### config.mk
export PLATFORM = ihp-sg13g2
export DESIGN_NAME = boot_loader
export DESIGN_NICKNAME = d
export VERILOG_FILES = /design/src/rtl/boot_loader_pkg.sv /design/src/rtl/byte_packer.sv /design/src/rtl/boot_loader.sv
export SDC_FILE = /design/constraint.sdc
export NUM_CORES = 1
export LEC_CHECK = 0
export BUFFER_PORTS_ARGS = -buffer_cell sg13g2_buf_2
export CAP_MARGIN = 20
export CORE_MARGIN = 24
export CORE_UTILIZATION = 50
export CTS_BUF_LIST = sg13g2_buf_16
export DETAILED_ROUTE_END_ITERATION = 6
export MAX_ROUTING_LAYER = Metal4
export PLACE_DENSITY = 0.81
export SYNTH_ARGS = -nofsm -noshare
export SYNTH_HDL_FRONTEND = slang
export SYNTH_HIERARCHICAL = 1
export SYNTH_SLANG_ARGS = --single-unit
### constraint.sdc
create_clock -name clk -period 3.99 [get_ports clk]
set_clock_uncertainty 0.1 [all_clocks]
set_input_delay 0.798 -clock clk [delete_from_list [all_inputs] [get_ports clk]]
set_output_delay 0.798 -clock clk [all_outputs]
set_load 0.005 [all_outputs]
### src/rtl/boot_loader_pkg.sv
// Shared types and constants for the boot loader: FSM state encoding and
// the width of the little-endian word count header.
package boot_loader_pkg;

    typedef enum logic [1:0] {
        StHdr   = 2'd0,
        StData  = 2'd1,
        StDone  = 2'd2,
        StError = 2'd3
    } state_e;

    localparam int unsigned HdrWidth = 32;

endpackage

### src/rtl/byte_packer.sv
// Four-byte little-endian word assembler. The first byte lands in bits [7:0].
// word_valid pulses combinationally on the acceptance of the fourth byte.
module byte_packer
    import boot_loader_pkg::*;
(
    input  logic                clk,
    input  logic                rst_n,
    input  logic                clr,
    input  logic                accept,
    input  logic [7:0]          in_data,
    output logic [HdrWidth-1:0] word,
    output logic                word_valid
);

    logic [1:0]            cnt_q;
    logic [HdrWidth-9:0]   shift_q;

    // Only the first three bytes are stored; the fourth is merged in on the fly.
    always_ff @(posedge clk or negedge rst_n) begin
        if (!rst_n) begin
            cnt_q   <= 2'd0;
            shift_q <= '0;
        end else if (clr) begin
            cnt_q   <= 2'd0;
        end else if (accept) begin
            cnt_q   <= cnt_q + 2'd1;
            shift_q <= {in_data, shift_q[HdrWidth-9:8]};
        end
    end

    always_comb begin
        word       = {in_data, shift_q};
        word_valid = accept && (cnt_q == 2'd3);
    end

endmodule

### src/rtl/boot_loader.sv
// Loads a length-prefixed little-endian word stream into memory starting at
// BASE_ADDR while holding the CPU, then releases it once the last write lands.
module boot_loader
    import boot_loader_pkg::*;
#(
    parameter int unsigned           ADDR_WIDTH = 32,
    parameter logic [ADDR_WIDTH-1:0] BASE_ADDR  = '0,
    parameter int unsigned           MAX_WORDS  = 256
) (
    input  logic                  clk,
    input  logic                  rst_n,
    input  logic                  in_valid,
    input  logic [7:0]            in_data,
    output logic                  in_ready,
    input  logic                  restart,
    output logic                  mem_we,
    output logic [ADDR_WIDTH-1:0] mem_addr,
    output logic [31:0]           mem_wd,
    output logic                  cpu_hold,
    output logic                  done,
    output logic                  error
);

    localparam int unsigned CntW = $clog2(MAX_WORDS + 1);

    state_e                state_q, state_d;
    logic [CntW-1:0]       word_cnt_q, word_cnt_d;
    logic [CntW-1:0]       n_q, n_d;
    logic                  mem_we_q, mem_we_d;
    logic [ADDR_WIDTH-1:0] mem_addr_q, mem_addr_d;
    logic [31:0]           mem_wd_q, mem_wd_d;
    logic                  armed_q;

    logic                  accept;
    logic                  packer_clr;
    logic [HdrWidth-1:0]   word;
    logic                  word_valid;

    byte_packer u_packer (
        .clk        (clk),
        .rst_n      (rst_n),
        .clr        (packer_clr),
        .accept     (accept),
        .in_data    (in_data),
        .word       (word),
        .word_valid (word_valid)
    );

    // Keeps in_ready low until the first clock edge after reset release.
    always_ff @(posedge clk or negedge rst_n) begin
        if (!rst_n) begin
            armed_q <= 1'b0;
        end else begin
            armed_q <= 1'b1;
        end
    end

    always_ff @(posedge clk or negedge rst_n) begin
        if (!rst_n) begin
            state_q    <= StHdr;
            word_cnt_q <= '0;
            n_q        <= '0;
            mem_we_q   <= 1'b0;
            mem_addr_q <= BASE_ADDR;
            mem_wd_q   <= '0;
        end else begin
            state_q    <= state_d;
            word_cnt_q <= word_cnt_d;
            n_q        <= n_d;
            mem_we_q   <= mem_we_d;
            mem_addr_q <= mem_addr_d;
            mem_wd_q   <= mem_wd_d;
        end
    end

    assign in_ready = armed_q && ((state_q == StHdr) || (state_q == StData));
    assign accept   = in_valid && in_ready;

    always_comb begin
        state_d    = state_q;
        word_cnt_d = word_cnt_q;
        n_d        = n_q;
        mem_we_d   = 1'b0;
        mem_addr_d = mem_addr_q;
        mem_wd_d   = mem_wd_q;
        packer_clr = 1'b0;

        unique case (state_q)
            StHdr: begin
                if (word_valid) begin
                    if (word == '0) begin
                        state_d = StDone;
                    end else if (word > HdrWidth'(MAX_WORDS)) begin
                        state_d = StError;
                    end else begin
                        state_d    = StData;
                        n_d        = CntW'(word);
                        word_cnt_d = '0;
                    end
                end
            end
            StData: begin
                // The write registers sit apart from the packer, so DATA never stalls.
                if (word_valid) begin
                    mem_we_d   = 1'b1;
                    mem_addr_d = BASE_ADDR + (ADDR_WIDTH'(word_cnt_q) << 2);
                    mem_wd_d   = word;
                    word_cnt_d = word_cnt_q + CntW'(1);
                    if (word_cnt_d == n_q) begin
                        state_d = StDone;
                    end
                end
            end
            StDone, StError: begin
                if (restart && !mem_we_q) begin
                    state_d    = StHdr;
                    word_cnt_d = '0;
                    n_d        = '0;
                    packer_clr = 1'b1;
                end
            end
            default: begin
                state_d = StHdr;
            end
        endcase
    end

    assign mem_we   = mem_we_q;
    assign mem_addr = mem_addr_q;
    assign mem_wd   = mem_wd_q;
    assign done     = (state_q == StDone);
    assign error    = (state_q == StError);
    // The final write pulse occupies the first DONE cycle; release only after it.
    assign cpu_hold = !((state_q == StDone) && !mem_we_q);

endmodule
### ihp-sg13g2_excerpts/config.mk
# Some lines of ihp-sg13g2/config.mk
# The design's config.mk overrides what is set with ?=.
export DONT_USE_CELLS += \
sg13g2_lgcp_1 \
sg13g2_sighold \
sg13g2_slgcp_1 \
sg13g2_dfrbp_2
export MIN_ROUTING_LAYER    ?= Metal2
export MAX_ROUTING_LAYER    ?= Metal5
### ihp-sg13g2_excerpts/tech.lef
# Some lines of ihp-sg13g2/lef/sg13g2_tech.lef
LAYER Metal1
  TYPE ROUTING ;
  DIRECTION HORIZONTAL ;
  PITCH 0.42 ;
  WIDTH 0.16 ;
END Metal1
LAYER Metal2
  TYPE ROUTING ;
  DIRECTION VERTICAL ;
  PITCH 0.48 ;
  WIDTH 0.20 ;
END Metal2
LAYER Metal3
  TYPE ROUTING ;
  DIRECTION HORIZONTAL ;
  PITCH 0.42 ;
  WIDTH 0.20 ;
END Metal3
LAYER Metal4
  TYPE ROUTING ;
  DIRECTION VERTICAL ;
  PITCH 0.48 ;
  WIDTH 0.20 ;
END Metal4
LAYER Metal5
  TYPE ROUTING ;
  DIRECTION HORIZONTAL ;
  PITCH 0.42 ;
  WIDTH 0.20 ;
END Metal5
# Some lines of ihp-sg13g2/lef/sg13g2_stdcell.lef
SITE CoreSite
  CLASS CORE ;
  SIZE 0.48 BY 3.78 ;
END CoreSite
### ihp-sg13g2_excerpts/setRC.tcl
# Some lines of ihp-sg13g2/setRC.tcl
# Resistance in kohm and capacitance in pF, per um of wire. Final timing uses extracted values instead.
set_layer_rc -layer Metal2 -resistance 2.53519E-03 -capacitance 1.69121E-04
set_layer_rc -layer Metal3 -resistance 1.54329E-03 -capacitance 1.82832E-04
set_layer_rc -layer Metal4 -resistance 6.31424E-04 -capacitance 1.66454E-04
set_layer_rc -layer Metal5 -resistance 6.84051E-04 -capacitance 8.57431E-05
set_wire_rc -signal -resistance 2.07259E-03 -capacitance 1.73072E-04
set_wire_rc -clock -resistance 2.48603E-03 -capacitance 1.44812E-04
### ihp-sg13g2_excerpts/cells.lib
/* Excerpt of the cell library that the flow read, with its values unchanged. It holds, for a
   selection of cell families, the type with the most total area after synthesis of run 1. Some
   cells of the worst setup path after synthesis of run 1 are included. Some of that path's arcs
   have their delay table, with only the index points near the path's slews and loads. Where several
   tables fit an arc's edges, the slowest sets its delay; tables that set no delay on this path are
   left out. Other cells, attributes and tables are omitted. */
/* ihp-sg13g2/lib/sg13g2_stdcell_typ_1p20V_25C.lib */
library (sg13g2_stdcell_typ_1p20V_25C) {
  delay_model : table_lookup;
  capacitive_load_unit (1,pf);
  leakage_power_unit : "1pW";
  time_unit : "1ns";
  voltage_unit : "1V";
  nom_temperature : 25;
  nom_voltage : 1.2;
  operating_conditions (sg13g2_stdcell_typ_1p20V_25C) {
    process : 1;
    temperature : 25;
    voltage : 1.2;
  }
  lu_table_template (TIMING_DELAY_7x7ds1) {
    variable_1 : input_net_transition;
    variable_2 : total_output_net_capacitance;
  }
  cell (sg13g2_a22oi_1) {
    area : 10.8486;
    pin (Y) {
      direction : "output";
      function : "!((A1*A2)+(B1*B2))";
      max_capacitance : 0.3;
      timing () {
        related_pin : "A2";
        timing_sense : negative_unate;
        timing_type : combinational;
        when : "(A1 * B1)";
        cell_rise (TIMING_DELAY_7x7ds1) {
          index_1 ("0.0186, 0.0966");
          index_2 ("0.001, 0.0234, 0.039");
          values ( \
            "0.0613914, 0.19217, 0.281642", \
            "0.0914372, 0.225951, 0.315976" \
          );
        }
      }
    }
    pin (A1) {
      direction : "input";
      capacitance : 0.00310361;
    }
    pin (A2) {
      direction : "input";
      capacitance : 0.00309569;
    }
    pin (B1) {
      direction : "input";
      capacitance : 0.00303787;
    }
    pin (B2) {
      direction : "input";
      capacitance : 0.00301539;
    }
  }
  cell (sg13g2_and4_2) {
    area : 16.3296;
    pin (X) {
      direction : "output";
      function : "(A*B*C*D)";
      max_capacitance : 0.6;
      timing () {
        related_pin : "A";
        timing_sense : positive_unate;
        timing_type : combinational;
        cell_rise (TIMING_DELAY_7x7ds1) {
          index_1 ("0.0966, 0.174, 0.3294");
          index_2 ("0.001, 0.0468");
          values ( \
            "0.174226, 0.273951", \
            "0.202519, 0.303009", \
            "0.246947, 0.350296" \
          );
        }
      }
    }
    pin (A) {
      direction : "input";
      capacitance : 0.00237367;
    }
    pin (B) {
      direction : "input";
      capacitance : 0.00249258;
    }
    pin (C) {
      direction : "input";
      capacitance : 0.00249039;
    }
    pin (D) {
      direction : "input";
      capacitance : 0.0024971;
    }
  }
  cell (sg13g2_buf_1) {
    area : 7.2576;
    cell_leakage_power : 110.317;
    pin (X) {
      direction : "output";
      function : "A";
      max_capacitance : 0.3;
    }
    pin (A) {
      direction : "input";
      capacitance : 0.00226339;
    }
  }
  cell (sg13g2_buf_4) {
    area : 14.5152;
    pin (X) {
      direction : "output";
      function : "A";
      max_capacitance : 1.2;
      timing () {
        related_pin : "A";
        timing_sense : positive_unate;
        timing_type : combinational;
        cell_fall (TIMING_DELAY_7x7ds1) {
          index_1 ("0.0186, 0.0966");
          index_2 ("0.001, 0.0936");
          values ( \
            "0.0624446, 0.126646", \
            "0.0998451, 0.165055" \
          );
        }
      }
    }
    pin (A) {
      direction : "input";
      capacitance : 0.00370215;
    }
  }
  cell (sg13g2_dfrbpq_1) {
    area : 48.9888;
    cell_leakage_power : 510.516;
    pin (Q) {
      direction : "output";
      function : "IQ";
      max_capacitance : 0.3;
    }
    pin (CLK) {
      direction : "input";
      capacitance : 0.00276968;
    }
    pin (D) {
      direction : "input";
      capacitance : 0.00141962;
    }
    pin (RESET_B) {
      direction : "input";
      capacitance : 0.00508666;
    }
    ff (IQ,IQN) {
      clear : "RESET_B'";
      clocked_on : "CLK";
      next_state : "D";
    }
  }
  cell (sg13g2_mux2_1) {
    area : 18.144;
    cell_leakage_power : 246.339;
    pin (X) {
      direction : "output";
      function : "(!S*A0)+(S*A1)";
      max_capacitance : 0.3;
    }
    pin (A0) {
      direction : "input";
      capacitance : 0.00278055;
    }
    pin (A1) {
      direction : "input";
      capacitance : 0.00288461;
    }
    pin (S) {
      direction : "input";
      capacitance : 0.00505031;
    }
  }
  cell (sg13g2_nand2_1) {
    area : 7.2576;
    cell_leakage_power : 81.2456;
    pin (Y) {
      direction : "output";
      function : "!(A*B)";
      max_capacitance : 0.3;
    }
    pin (A) {
      direction : "input";
      capacitance : 0.00288593;
    }
    pin (B) {
      direction : "input";
      capacitance : 0.00297812;
    }
  }
  cell (sg13g2_nor4_1) {
    area : 10.8864;
    pin (Y) {
      direction : "output";
      function : "!(A+B+C+D)";
      max_capacitance : 0.3;
      timing () {
        related_pin : "A";
        timing_sense : negative_unate;
        timing_type : combinational;
        cell_rise (TIMING_DELAY_7x7ds1) {
          index_1 ("0.0186, 0.0966, 0.174");
          index_2 ("0.001, 0.0234");
          values ( \
            "0.11587, 0.382602", \
            "0.141161, 0.408673", \
            "0.158012, 0.427982" \
          );
        }
      }
    }
    pin (A) {
      direction : "input";
      capacitance : 0.00298675;
    }
    pin (B) {
      direction : "input";
      capacitance : 0.003003;
    }
    pin (C) {
      direction : "input";
      capacitance : 0.00297233;
    }
    pin (D) {
      direction : "input";
      capacitance : 0.00283259;
    }
  }
  cell (sg13g2_o21ai_1) {
    area : 9.072;
    cell_leakage_power : 126.64;
    pin (Y) {
      direction : "output";
      function : "!((A1+A2)*B1)";
      max_capacitance : 0.3;
    }
    pin (A1) {
      direction : "input";
      capacitance : 0.00337155;
    }
    pin (A2) {
      direction : "input";
      capacitance : 0.0033406;
    }
    pin (B1) {
      direction : "input";
      capacitance : 0.00320963;
    }
  }
}
* Word-level counts from Yosys, hierarchy flattened *
Cells that the tools add are included.

word-level totals
  register bits after elaboration = 89
  output and inout port bits = 69

operators by class
  reduce and logical (&&, ||, !) cells = 18
  bitwise gates (word level) = 1
  $lt $le $gt $ge = 1
  mux-type cells = 23
  equal/unequal tests = 11
  add/sub/neg operators = 2

operators with widths
  cell                 count
  $mux 9               8
  $gt 32x9->1 const B  1
  $logic_not 32->1     1
  $pmux 9 s3           1
  $pmux 9 s2           1
  $mux 2               8
  $reduce_and 5->1     2
  $add 9x1->9 const B  1
  $eq 9x9->1           1
  $eq 2x2->1 const B   3
  $ne 2x1->1 const B   3
  $ne 2x2->1 const B   3
  $pmux 2 s3           1
  $logic_and 1x1->1    5
  $mux 1               4
  $reduce_and 2->1     2
  $reduce_and 4->1     1
  $reduce_bool 2->1    2
  $add 2x1->2 const B  1
  $eq 2x1->1 const B   1
  $logic_not 1->1      2
  $logic_not 2->1      1
  $reduce_or 2->1      1
  $logic_or 1x1->1     1
  $not 1->1            1

* Depth between registers and ports, before layout *
Gate-level depths: netlist of run 1.

  depth after elaboration = 7
  depth in mapped cells = 11
  depth with buffers taken out = 9

* Cells and area by module *
Netlist of run 1, hierarchy kept.

by module, submodules not included
  module       cells an instance  sequential area each (sq um)  instances  area an instance (sq um)
  boot_loader  280                3086.3                        1          5430.1
  byte_packer  69                 1273.7                        1          1977.7

* Worst setup path before layout of run 1 *
No wires, ideal clock.

  path type = input to register
  start point = input port in_data[0]
  end point = register n_q[0]
  path slack = 2.037 ns
  path buffers = 2
  data arrival time = 1.727 ns
  cell stages on the path = 8
  library setup time = 0.126 ns
  data required time = 3.764 ns
  cells stage by stage = buf_1 -> nor4_1 -> and4_2 -> nand4_1 -> or2_2 -> buf_4 -> a22oi_1 -> o21ai_1

between the ends
  longest elaborated chain between the ends = 3
  elaborated cells between the ends (all ways) = 5
  those cells by class = order compare (1); eq/ne (2); reduce/logical (2)

ends and longest elaborated chain
  element                                                 RTL line                              RTL
  start, declared                                         boot_loader.sv:13                     input logic [7:0] in_data,
  $gt 32x9->1 / $logic_not 32->1 (equally long branches)  boot_loader.sv:93, boot_loader.sv:91
  $ne 2x2->1 (no line)                                    --
  $reduce_and 5->1 (no line) *                            --
  end signal, assigned                                    boot_loader.sv:69                     n_q <= n_d;
  end, declared                                           boot_loader.sv:28                     logic [CntW-1:0] n_q, n_d;

Every way passes the cells marked *; elsewhere a longest branch is shown, timed or not.
A chain may end at the register's enable or synchronous reset.

* Worst setup path after layout of run 1 *
  start point = input port in_valid
  end point = register mem_wd_q[5] (netlist: mem_wd[5])

between the ends
  longest elaborated chain between the ends = 3

ends and longest elaborated chain
  element                     RTL line           RTL
  start, declared             boot_loader.sv:12  input logic in_valid,
  $logic_and 1x1->1           boot_loader.sv:77  assign accept = in_valid && in_ready;
  net accept                  boot_loader.sv:34  logic accept;
  $logic_and 1x1->1           byte_packer.sv:33  word_valid = accept && (cnt_q == 2'd3);
  net word_valid              boot_loader.sv:37  logic word_valid;
  $reduce_and 2->1 (no line)  --
  end signal, assigned        boot_loader.sv:72  mem_wd_q <= mem_wd_d;
  end, declared               boot_loader.sv:31  logic [31:0] mem_wd_q, mem_wd_d;

The timed path passes the listed nets, and every way through them passes these cells.

* Cells and area after synthesis of run 1, for the excerpt's cell types *
cells by type
  cell type         count  area (sq um)
  dfrbpq_1          89     4360.0
  mux2_1            59     1070.5
  buf_1             41     297.6
  o21ai_1           20     181.4
  nand2_1           22     159.7
  nor4_1            10     108.9
  a22oi_1           10     108.5
  buf_4             2      29.0
  and4_2            1      16.3
  other types (26)  95     1075.9
  total             349    7407.8

* Worst setup path after synthesis of run 1, arc by arc *
No wires, ideal clock.

launch
  path type = input to register
  input arrival = 0.7980 ns

arc by arc
  cell type  pins     edge in and out  input transition (ns)  load (pF)  arc delay (ns)  arrival at the output (ns)
  buf_1      A to X   fall to fall     0.0000                 0.0058     0.0565          0.8545
  nor4_1     A to Y   fall to rise     0.0276                 0.0024     0.1351          0.9896
  and4_2     A to X   rise to rise     0.1052                 0.0058     0.1879          1.1775
  nand4_1    A to Y   rise to fall     0.0482                 0.0104     0.1430          1.3205
  or2_2      B to X   fall to fall     0.1509                 0.0036     0.1726          1.4931
  buf_4      A to X   fall to fall     0.0370                 0.0303     0.0916          1.5847
  a22oi_1    A2 to Y  fall to rise     0.0382                 0.0035     0.0838          1.6685
  o21ai_1    A2 to Y  rise to fall     0.0769                 0.0014     0.0587          1.7272

end of the path
  data arrival time = 1.7272 ns
  data required time = 3.7637 ns
  path slack = 2.0366 ns

==> impl_metrics.ini, run 1 <==
[clock_tree]
ctsResizeCount = 0
cts_setup_buffers = 0
path_clk_slew_ps = 20
cts-root-buf = buf_16
cts_buffer_depth = 2
cts_tree = done
clk_latency_ps = 210
numCtsBuffers = 17
cts_sinks = 89
cts_hold_buffers = 0
htree_levels = 4

[drt]
route.metal4.wl_um = 180
drtAntennaViolNets = 0
viasPerCell = 6.188
first_iter_violations = 117
drc = 0
wl_metal2_um = 6842
first_pass_iters = 4
dr_total_vias = 2704
post_drt_wl_per_cell_um = 29.29
routed_wl_um = 12800
metal3_length_um = 5776

[floorplan]
taps = 0
start_util = 0.5206
die_area_um2 = 28800
io_pins = 81
rows = 31
die_y_um = 169.7
core_um2 = 14230
die-width_um = 169.7

[logic_synthesis]
yosys.area_share.simple = 0.1070
synthMuxAreaShare = 0.1580
synth_area_leaders = dfrbpq_1, mux2_1, buf_1, o21ai_1, nand2_1
synth_top_area_share = 0.5886
synth_common_cells = dfrbpq_1, mux2_1, buf_1, nand2_1, o21ai_1
synth_top_area_cell = dfrbpq_1
synth_xor_area_frac = 0.01763
yosysUniqueCellTypes = 35
synth_compound_area_frac = 0.06094
syn_inst = 349
yosysMostFrequentCell = dfrbpq_1
syn_area_um2 = 7408
synth_comb_area_leader = multiplexers
ys_ff_latch = 89
synthFlopType = dfrbpq_1
yosys_warnings = 4
avgSynthCellArea_um2 = 21.23
synth_seq_area_share = 0.5886

[global_route]
overflow = 0
grt_pass1_wl_um = 19630
antenna_found_initial = 0
grt_pass1_vias = 2893
grt_util_all_layers = 0.08421
grt_start_max_net_pins = 17

[hold_path]
hp-class = reg2reg

[power]
switching_share = 0.1845
power.density_nw_per_um2 = 342.3
power_leakage_nw = 415.3
power_switching_w = 0.0005480
peakVddDrop_uv = 10010
p_clk_frac = 0.299
p_comb_frac = 0.135
seq_power_share = 0.566
p_int_w = 0.002421

[critical_path]
slowest_stage = buf_1
worstPathRequired_ps = 3980
cpPeakStageDelay_ps = 230
worstSetupStartpointType = primary input
path_max_fanout = 8
r2r_slack_ps = 2110
cp.arrival_ps = 2160
crit_chain = buf_2, and2_1, and3_1, inv_1, or2_1, buf_1, buf_1, buf_1, mux2_1
worstSetupPathType = in2reg
crit_path_end_kind = flip-flop
cp_common_cell = buf_1

[cells_and_area]
drive_gt1_frac = 0.1899
n_antenna_cell = 0
layout-area-overhead-vs-synth_pct = 17.12
nNetsFinal = 444
utilization = 0.6097

[flow_run]
drv_cap = 0

[run_status]
violations = fanout limit
status = complete, but fails checks

[sta]
tns_ps = 0
fmaxAchievable_mhz = 461.0
setup_viol = 0
maxSlewHeadroom = 0.8643
worst_pin_slew_ps = 340.2
drv_fanout = 1
slew_viol_final = 0
hold_viol_final = 0
min_period_over_period = 0.5437
finalWorstPathRequiredPeriod_ps = 2169
rsz0062_at_grt = false

[place]
dpl.hpwl_um = 9915
portBuffers = 57
gp_congestion = 0.6232
[through the flow]
stage | total power (W) | setup WS, ps | hold slack [ps] | instances | instance area, µm²
after global routing | 0.003082 | 1730 | 205.5 | 437 | 8676
final | 0.002970 | 1821 | 187.3 | 437 | 8676
after detailed placement | 0.002103 | 1618 | 184.9 | 413 | 7867
after CTS | 0.002996 | 1837 | 192.0 | 437 | 8676
after global placement | 0.002085 | 1676 | 177.2 | 413 | 7867
after floorplan | 0.001879 | 2037 | 170.2 | 371 | 7568
[critical path: cells and delay by family]
family                 cells  cell delay, ps
muxes                      1             210
and+or+nand+nor            3             390
buffers and inverters      5             760
[state kept, by name, indices dropped and copies added, names as in the netlist]
signal / flops
mem_wd: 32
mem_addr: 9
u_packer/cnt_q: 2
state_q: 2
u_packer/shift_q: 24
armed_q: 1
n_q: 9
word_cnt_q: 9
mem_we: 1
[kinds of logic after synthesis]
kind of cell / after synthesis
DFF: 89
and+or+nand+nor: 86
muxes: 64
buffers and inverters: 54
AOI/OAI and AO/OA: 45
xor gates and xnor gates: 9
other: 2
[metal layers]
metal,GRT usage,up-vias,part of all wire
Metal1,-,1406,-
Metal2,0.1485,1265,0.53
Metal4,0,0,0.014
Metal5,-,-,0
Metal3,0.09968,33,0.45
[power groups by stage]
stage	clock, W	combinational [W]	sequential, W
5_1_grt	0.000927	0.000447	0.00171
6_report	0.000888	0.000402	0.00168
2_1_floorplan	0	0.000227	0.00165
3_5_place_dp	0	0.000411	0.00169
3_3_place_gp	0	0.000403	0.00168
4_1_cts	0.000896	0.000415	0.00169
[path summary, 6_finish.rpt]
kind	start	endpoint	depth (start not counted)
hold / removal	mem_addr[3]	mem_addr[3]	2
hold reg to reg	mem_addr[3]	mem_addr[3]	2
setup / recovery	in_valid	mem_wd[5]	9
min in group asynchronous	rst_n	mem_wd[13]	1
setup reg to reg	state_q[1]	mem_wd[5]	9
max in group asynchronous	rst_n	mem_addr[2]	5
[cells in the final DEF (no fill, tap or decap), types with 2 or more instances in the layout]
master and count:
a221oi_1 2, o21ai_1 20, nand3_1 2, nor2b_1 5, tielo 23, inv_1 14, nor2_1 16, xor2_1 3
nand2b_1 4, a21o_1 4, nand2_1 22, mux2_2 5, buf_2 57, a21oi_1 9, nand4_1 3, and4_1 3
mux2_1 59, dfrbpq_1 89, nand3b_1 5, buf_16 17, nor4_1 10, xnor2_1 6, buf_1 32, a22oi_1 10
nor3_1 5, and2_1 5
[area by class of cell]
cell class	count	area, µm²
Multi-Input combinational cell	204	2546
Clock buffer	17	771.1
Fill cell	678	5554
Timing Repair Buffer	89	749.3
Clock inverter	7	38.10
Tie cell	24	174.2
Inverter	7	38.10
Sequential cell	89	4360
(Power assumes the default switching activity.)
==> inputs of run 2 (changes only) <==
- PLACE_DENSITY: 0.81 -> 0.84
- clock period: 3.99 -> 1.78 ns (I/O delays scaled with it)
==> run 2 against run 1 <==
  * The flow still finishes with violations (fanout limit)
  * Die area is the same
  * Register-to-register slack lost 1900 ps
  * Clock power grew 120%
  * Count of clock-buffer cells in the layout is the same
  * Routed wire length grew 3.1%
  * Global-route usage grew 0.42 points
  * Total power grew 120%
  * Sequential cell count is the same
==> impl_metrics.ini, run 2 (same netlist as run 1, synthesis figures left out) <==
[run_status]
status = complete, but fails checks
violations = fanout limit

[critical_path]
crit_path_end_kind = flip-flop
worstSetupPathType = reg2reg
worstPathRequired_ps = 1770
worstSetupStartpointType = flip-flop
cp.arrival_ps = 1600
path_max_fanout = 8

[clock_tree]
numCtsBuffers = 17
path_clk_slew_ps = 20
cts-root-buf = buf_16
cts_hold_buffers = 0
cts_sinks = 89
cts_buffer_depth = 2
ctsResizeCount = 0
cts_setup_buffers = 0
clk_latency_ps = 210
htree_levels = 4
cts_tree = done

[cells_and_area]
layout-area-overhead-vs-synth_pct = 18.15
final_cell_mix = dfrbpq_1, buf_2, mux2_1
largest_reg_flops = 32
n_antenna_cell = 0
final_common_cell = dfrbpq_1
fillers = 678
drive_gt1_frac = 0.1996
nNetsFinal = 453

[drt]
drc = 0
viasPerCell = 6.220
first_pass_iters = 4
route.metal4.wl_um = 305
first_iter_violations = 195
highest_layer = Metal4
post_drt_wl_per_cell_um = 29.58
drtAntennaViolNets = 0
metal3_length_um = 6068
routed_wl_um = 13190
dr_total_vias = 2774
wl_metal2_um = 6820

[sta]
setup_viol = 0
worst_slack_ps = 176.7
maxSlewHeadroom = 0.8631
rsz0062_at_grt = false
finalWorstPathRequiredPeriod_ps = 1603
tns_ps = 0
hold_viol_final = 0
worst_pin_slew_ps = 343.3
slew_viol_final = 0
fmaxAchievable_mhz = 623.7
min_period_over_period = 0.9008
drv_fanout = 1

[floorplan]
io_pins = 81
start_util = 0.5206
die-width_um = 169.7
core_um2 = 14230
die_area_um2 = 28800
die_y_um = 169.7
taps = 0
rows = 31

[global_route]
overflow = 0
grt_start_max_net_pins = 17
grt_pass1_vias = 2895
grt_pass1_wl_um = 20250
antenna_found_initial = 0
grt_util_all_layers = 0.08840

[power]
peakVddDrop_uv = 27060
power_leakage_nw = 410.8
power.density_nw_per_um2 = 762.7

[hold_path]
hp-class = reg2reg

[flow_run]
drv_cap = 0

[place]
dpl.hpwl_um = 10260
portBuffers = 57
gp_congestion = 0.6701
pre_cts_ws_ps = 72.01
==> run 2: cell count changes in the layout (fill, tap and decap cells not counted), sizes merged <==
| cell | previous run | this run |
|---|---|---|
| buf | 106 | 115 |
==> run 2: routing by layer <==
metal	GRT usage	vias up
Metal5	-	-
Metal3	0.1044	64
Metal4	0.0003130	0
Metal2	0.1559	1279
Metal1	-	1431
==> run 2: worst max-delay path: stages (launching register included) <==
cell and delay, ps:
dfrbpq_1 230, nor2b_1 120, and2_1 150, and3_1 130, inv_1 70, or2_1 140, buf_2 140, buf_1 220
mux2_1 190
==> run 2: metrics by stage <==
stage               power, W  utilization  area, µm²  instances  hold slack (ps)
floorplan           0.004213            -       7568        371            170.2
global placement    0.004683       0.5582       7943        422            176.2
detailed placement  0.004721       0.5582       7943        422            179.8
CTS                 0.006729       0.6151       8753        446            186.9
global route        0.006930       0.6151       8753        446            204.9
finish              0.006675       0.6151       8753        446            184.2
==> run 2: area by class of cell <==
class / instances / area, µm² / share of cell area
Sequential cell: 89 / 4360 / 0.4981
Multi-Input combinational cell: 204 / 2546 / 0.2908
Timing Repair Buffer: 98 / 825.6 / 0.09432
Clock buffer: 17 / 771.1 / 0.08810
Tie cell: 24 / 174.2 / 0.01990
Clock inverter: 7 / 38.10 / 0.004353
Inverter: 7 / 38.10 / 0.004353
==> run 2: power breakdown <==
group,switching (W),total [W],internal [W]
combinational,0.000361,0.000920,0.000559
clock,0.000600,0.00199,0.00139
sequential,0.000279,0.00377,0.00349
==> run 2: path summary, 6_finish.rpt <==
| check | from | to | slack, ps | cells after the start |
|---|---|---|---|---|
| setup / recovery | state_q[1] | mem_wd[27] | 180 | 8 |
| hold / removal | mem_wd[8] | mem_wd[8] | 180 | 2 |
| setup reg to reg | state_q[1] | mem_wd[27] | 180 | 8 |
| hold reg to reg | mem_wd[8] | mem_wd[8] | 180 | 2 |
| max in group asynchronous | rst_n | mem_wd[11] | 800 | 3 |
| min in group asynchronous | rst_n | word_cnt_q[8] | 280 | 1 |
==> inputs of run 3 (changes only) <==
- MAX_ROUTING_LAYER: Metal4 -> unset
==> run 3 against run 2 <==
  * The run still ends with fanout limit unresolved
  * Worst setup slack worse by 7.1 ps
  * Worst hold slack worse by 2.9 ps
  * Clock power hardly changed
  * Critical endpoint unchanged
  * Non-clock buffer count stayed put
  * Utilization stayed put
==> impl_metrics.ini, run 3 (same netlist as run 1, synthesis figures left out) <==
[run_status]
status = complete, but fails checks
violations = fanout limit

[critical_path]
crit_path_end_kind = flip-flop
cpPeakStageDelay_ps = 230
path_max_fanout = 8
cp.arrival_ps = 1600
cp_top_family = simple AND/OR/NAND/NOR gates
r2r_start = state_q[1]
critPathLaunch = state_q[1]
critPathBufInv = 3
worstSetupStartpointType = flip-flop
worstSetupPathType = reg2reg
worstPathRequired_ps = 1770
slowest_stage = dfrbpq_1
crit_chain = nor2b_1, and2_1, and3_1, inv_1, or2_1, buf_2, buf_1, mux2_1

[cells_and_area]
largest_reg_flops = 32
utilization = 0.6151
final_cells = 446
nNetsFinal = 453
final_common_cell = dfrbpq_1
design_area_um2 = 8753
layout-area-overhead-vs-synth_pct = 18.15
n_antenna_cell = 0
final_cell_mix = dfrbpq_1, buf_2, mux2_1
drive_gt1_frac = 0.1996

[hold_path]
hp-class = reg2reg
worstHoldStart = mem_wd[8]

[drt]
first_pass_iters = 4
post_drt_wl_per_cell_um = 29.57
route.metal4.wl_um = 390
wl_metal2_um = 6689
drtAntennaViolNets = 0
drc = 0
first_iter_violations = 194
metal3_length_um = 6105
viasPerCell = 6.233
routed_wl_um = 13190
dr_total_vias = 2780

[flow_run]
drv_cap = 0

[sta]
hold_viol_final = 0
worst_pin_slew_ps = 352.3
slew_viol_final = 0
tns_ps = 0
rsz0062_at_grt = false
drv_fanout = 1
min_period_over_period = 0.9047
finalWorstPathRequiredPeriod_ps = 1610
setup_viol = 0
fmaxAchievable_mhz = 621.0
maxSlewHeadroom = 0.8595

[clock_tree]
cts_tree = done
htree_levels = 4
cts_buffer_depth = 2
clk_latency_ps = 220
cts_setup_buffers = 0
cts-root-buf = buf_16
path_clk_slew_ps = 30
cts_hold_buffers = 0
cts_sinks = 89
ctsResizeCount = 0
numCtsBuffers = 17

[global_route]
grt_start_max_net_pins = 17
overflow = 0
grt_util_all_layers = 0.06375
antenna_found_initial = 0
grt_pass1_wl_um = 20190
grt_pass1_vias = 2873

[place]
portBuffers = 57
dpl_cell_area_um2 = 7943
gp_congestion = 0.5394
dpl.hpwl_um = 10260
place_inst = 422

[floorplan]
core_um2 = 14230
rows = 31
start_util = 0.5206
taps = 0
die_y_um = 169.7
die-width_um = 169.7
io_pins = 81
die_area_um2 = 28800

[power]
finalPower_w = 0.006672
power_leakage_nw = 410.8
power.density_nw_per_um2 = 762.3
peakVddDrop_uv = 27060
## run 3: cell counts in the layout (fill, tap and decap cells not counted)
No cell type changed its count.
## run 3: final cells by class
type / count / area (µm²)
clock buffer: 17 / 771.1
tie: 24 / 174.2
multi-input combinational: 204 / 2546
inverter: 7 / 38.10
timing repair buffer: 98 / 825.6
clock inverter: 7 / 38.10
fill: 678 / 5478
sequential: 89 / 4360
## run 3: stage by stage
stage | hold slack, ps | setup slack [ps]
4_1_cts | 186.9 | 185.6
3_5_place_dp | 179.8 | 72.01
5_1_grt | 205.6 | 39.92
2_1_floorplan | 170.2 | 268.6
3_3_place_gp | 176.2 | 146.2
6_report | 181.4 | 169.6
## run 3: worst paths after layout
| check | endpoint | slack, ps | cells past startpoint |
|---|---|---|---|
| max in group asynchronous | mem_wd[11] | 800 | 3 |
| worst max register to register | mem_wd[27] | 170 | 8 |
| min in group asynchronous | word_cnt_q[4] | 270 | 1 |
| worst min register to register | mem_wd[8] | 180 | 2 |
| worst min-delay path | mem_wd[8] | 180 | 2 |
| worst max-delay path | mem_wd[27] | 170 | 8 |
## run 3: routing by layer
layer,global-route usage,part of all wire,up-vias
Metal1,-,-,1432
Metal2,0.1554,0.51,1279
Metal3,0.1048,0.46,69
Metal4,0.0001565,0.030,0
Metal5,0,0,-
## run 3: power by group
part,switching (W),internal (W),total [W]
clock,0.000600,0.00139,0.00199
combinational,0.000358,0.000559,0.000917
sequential,0.000280,0.00349,0.00377
total,0.00124,0.00543,0.00667
## run 3: worst register-to-register path, stage delays in order (launching register included)
cell and delay [ps]:
dfrbpq_1 230, nor2b_1 120, and2_1 160, and3_1 140
inv_1 70, or2_1 140, buf_2 140, buf_1 210
mux2_1 190
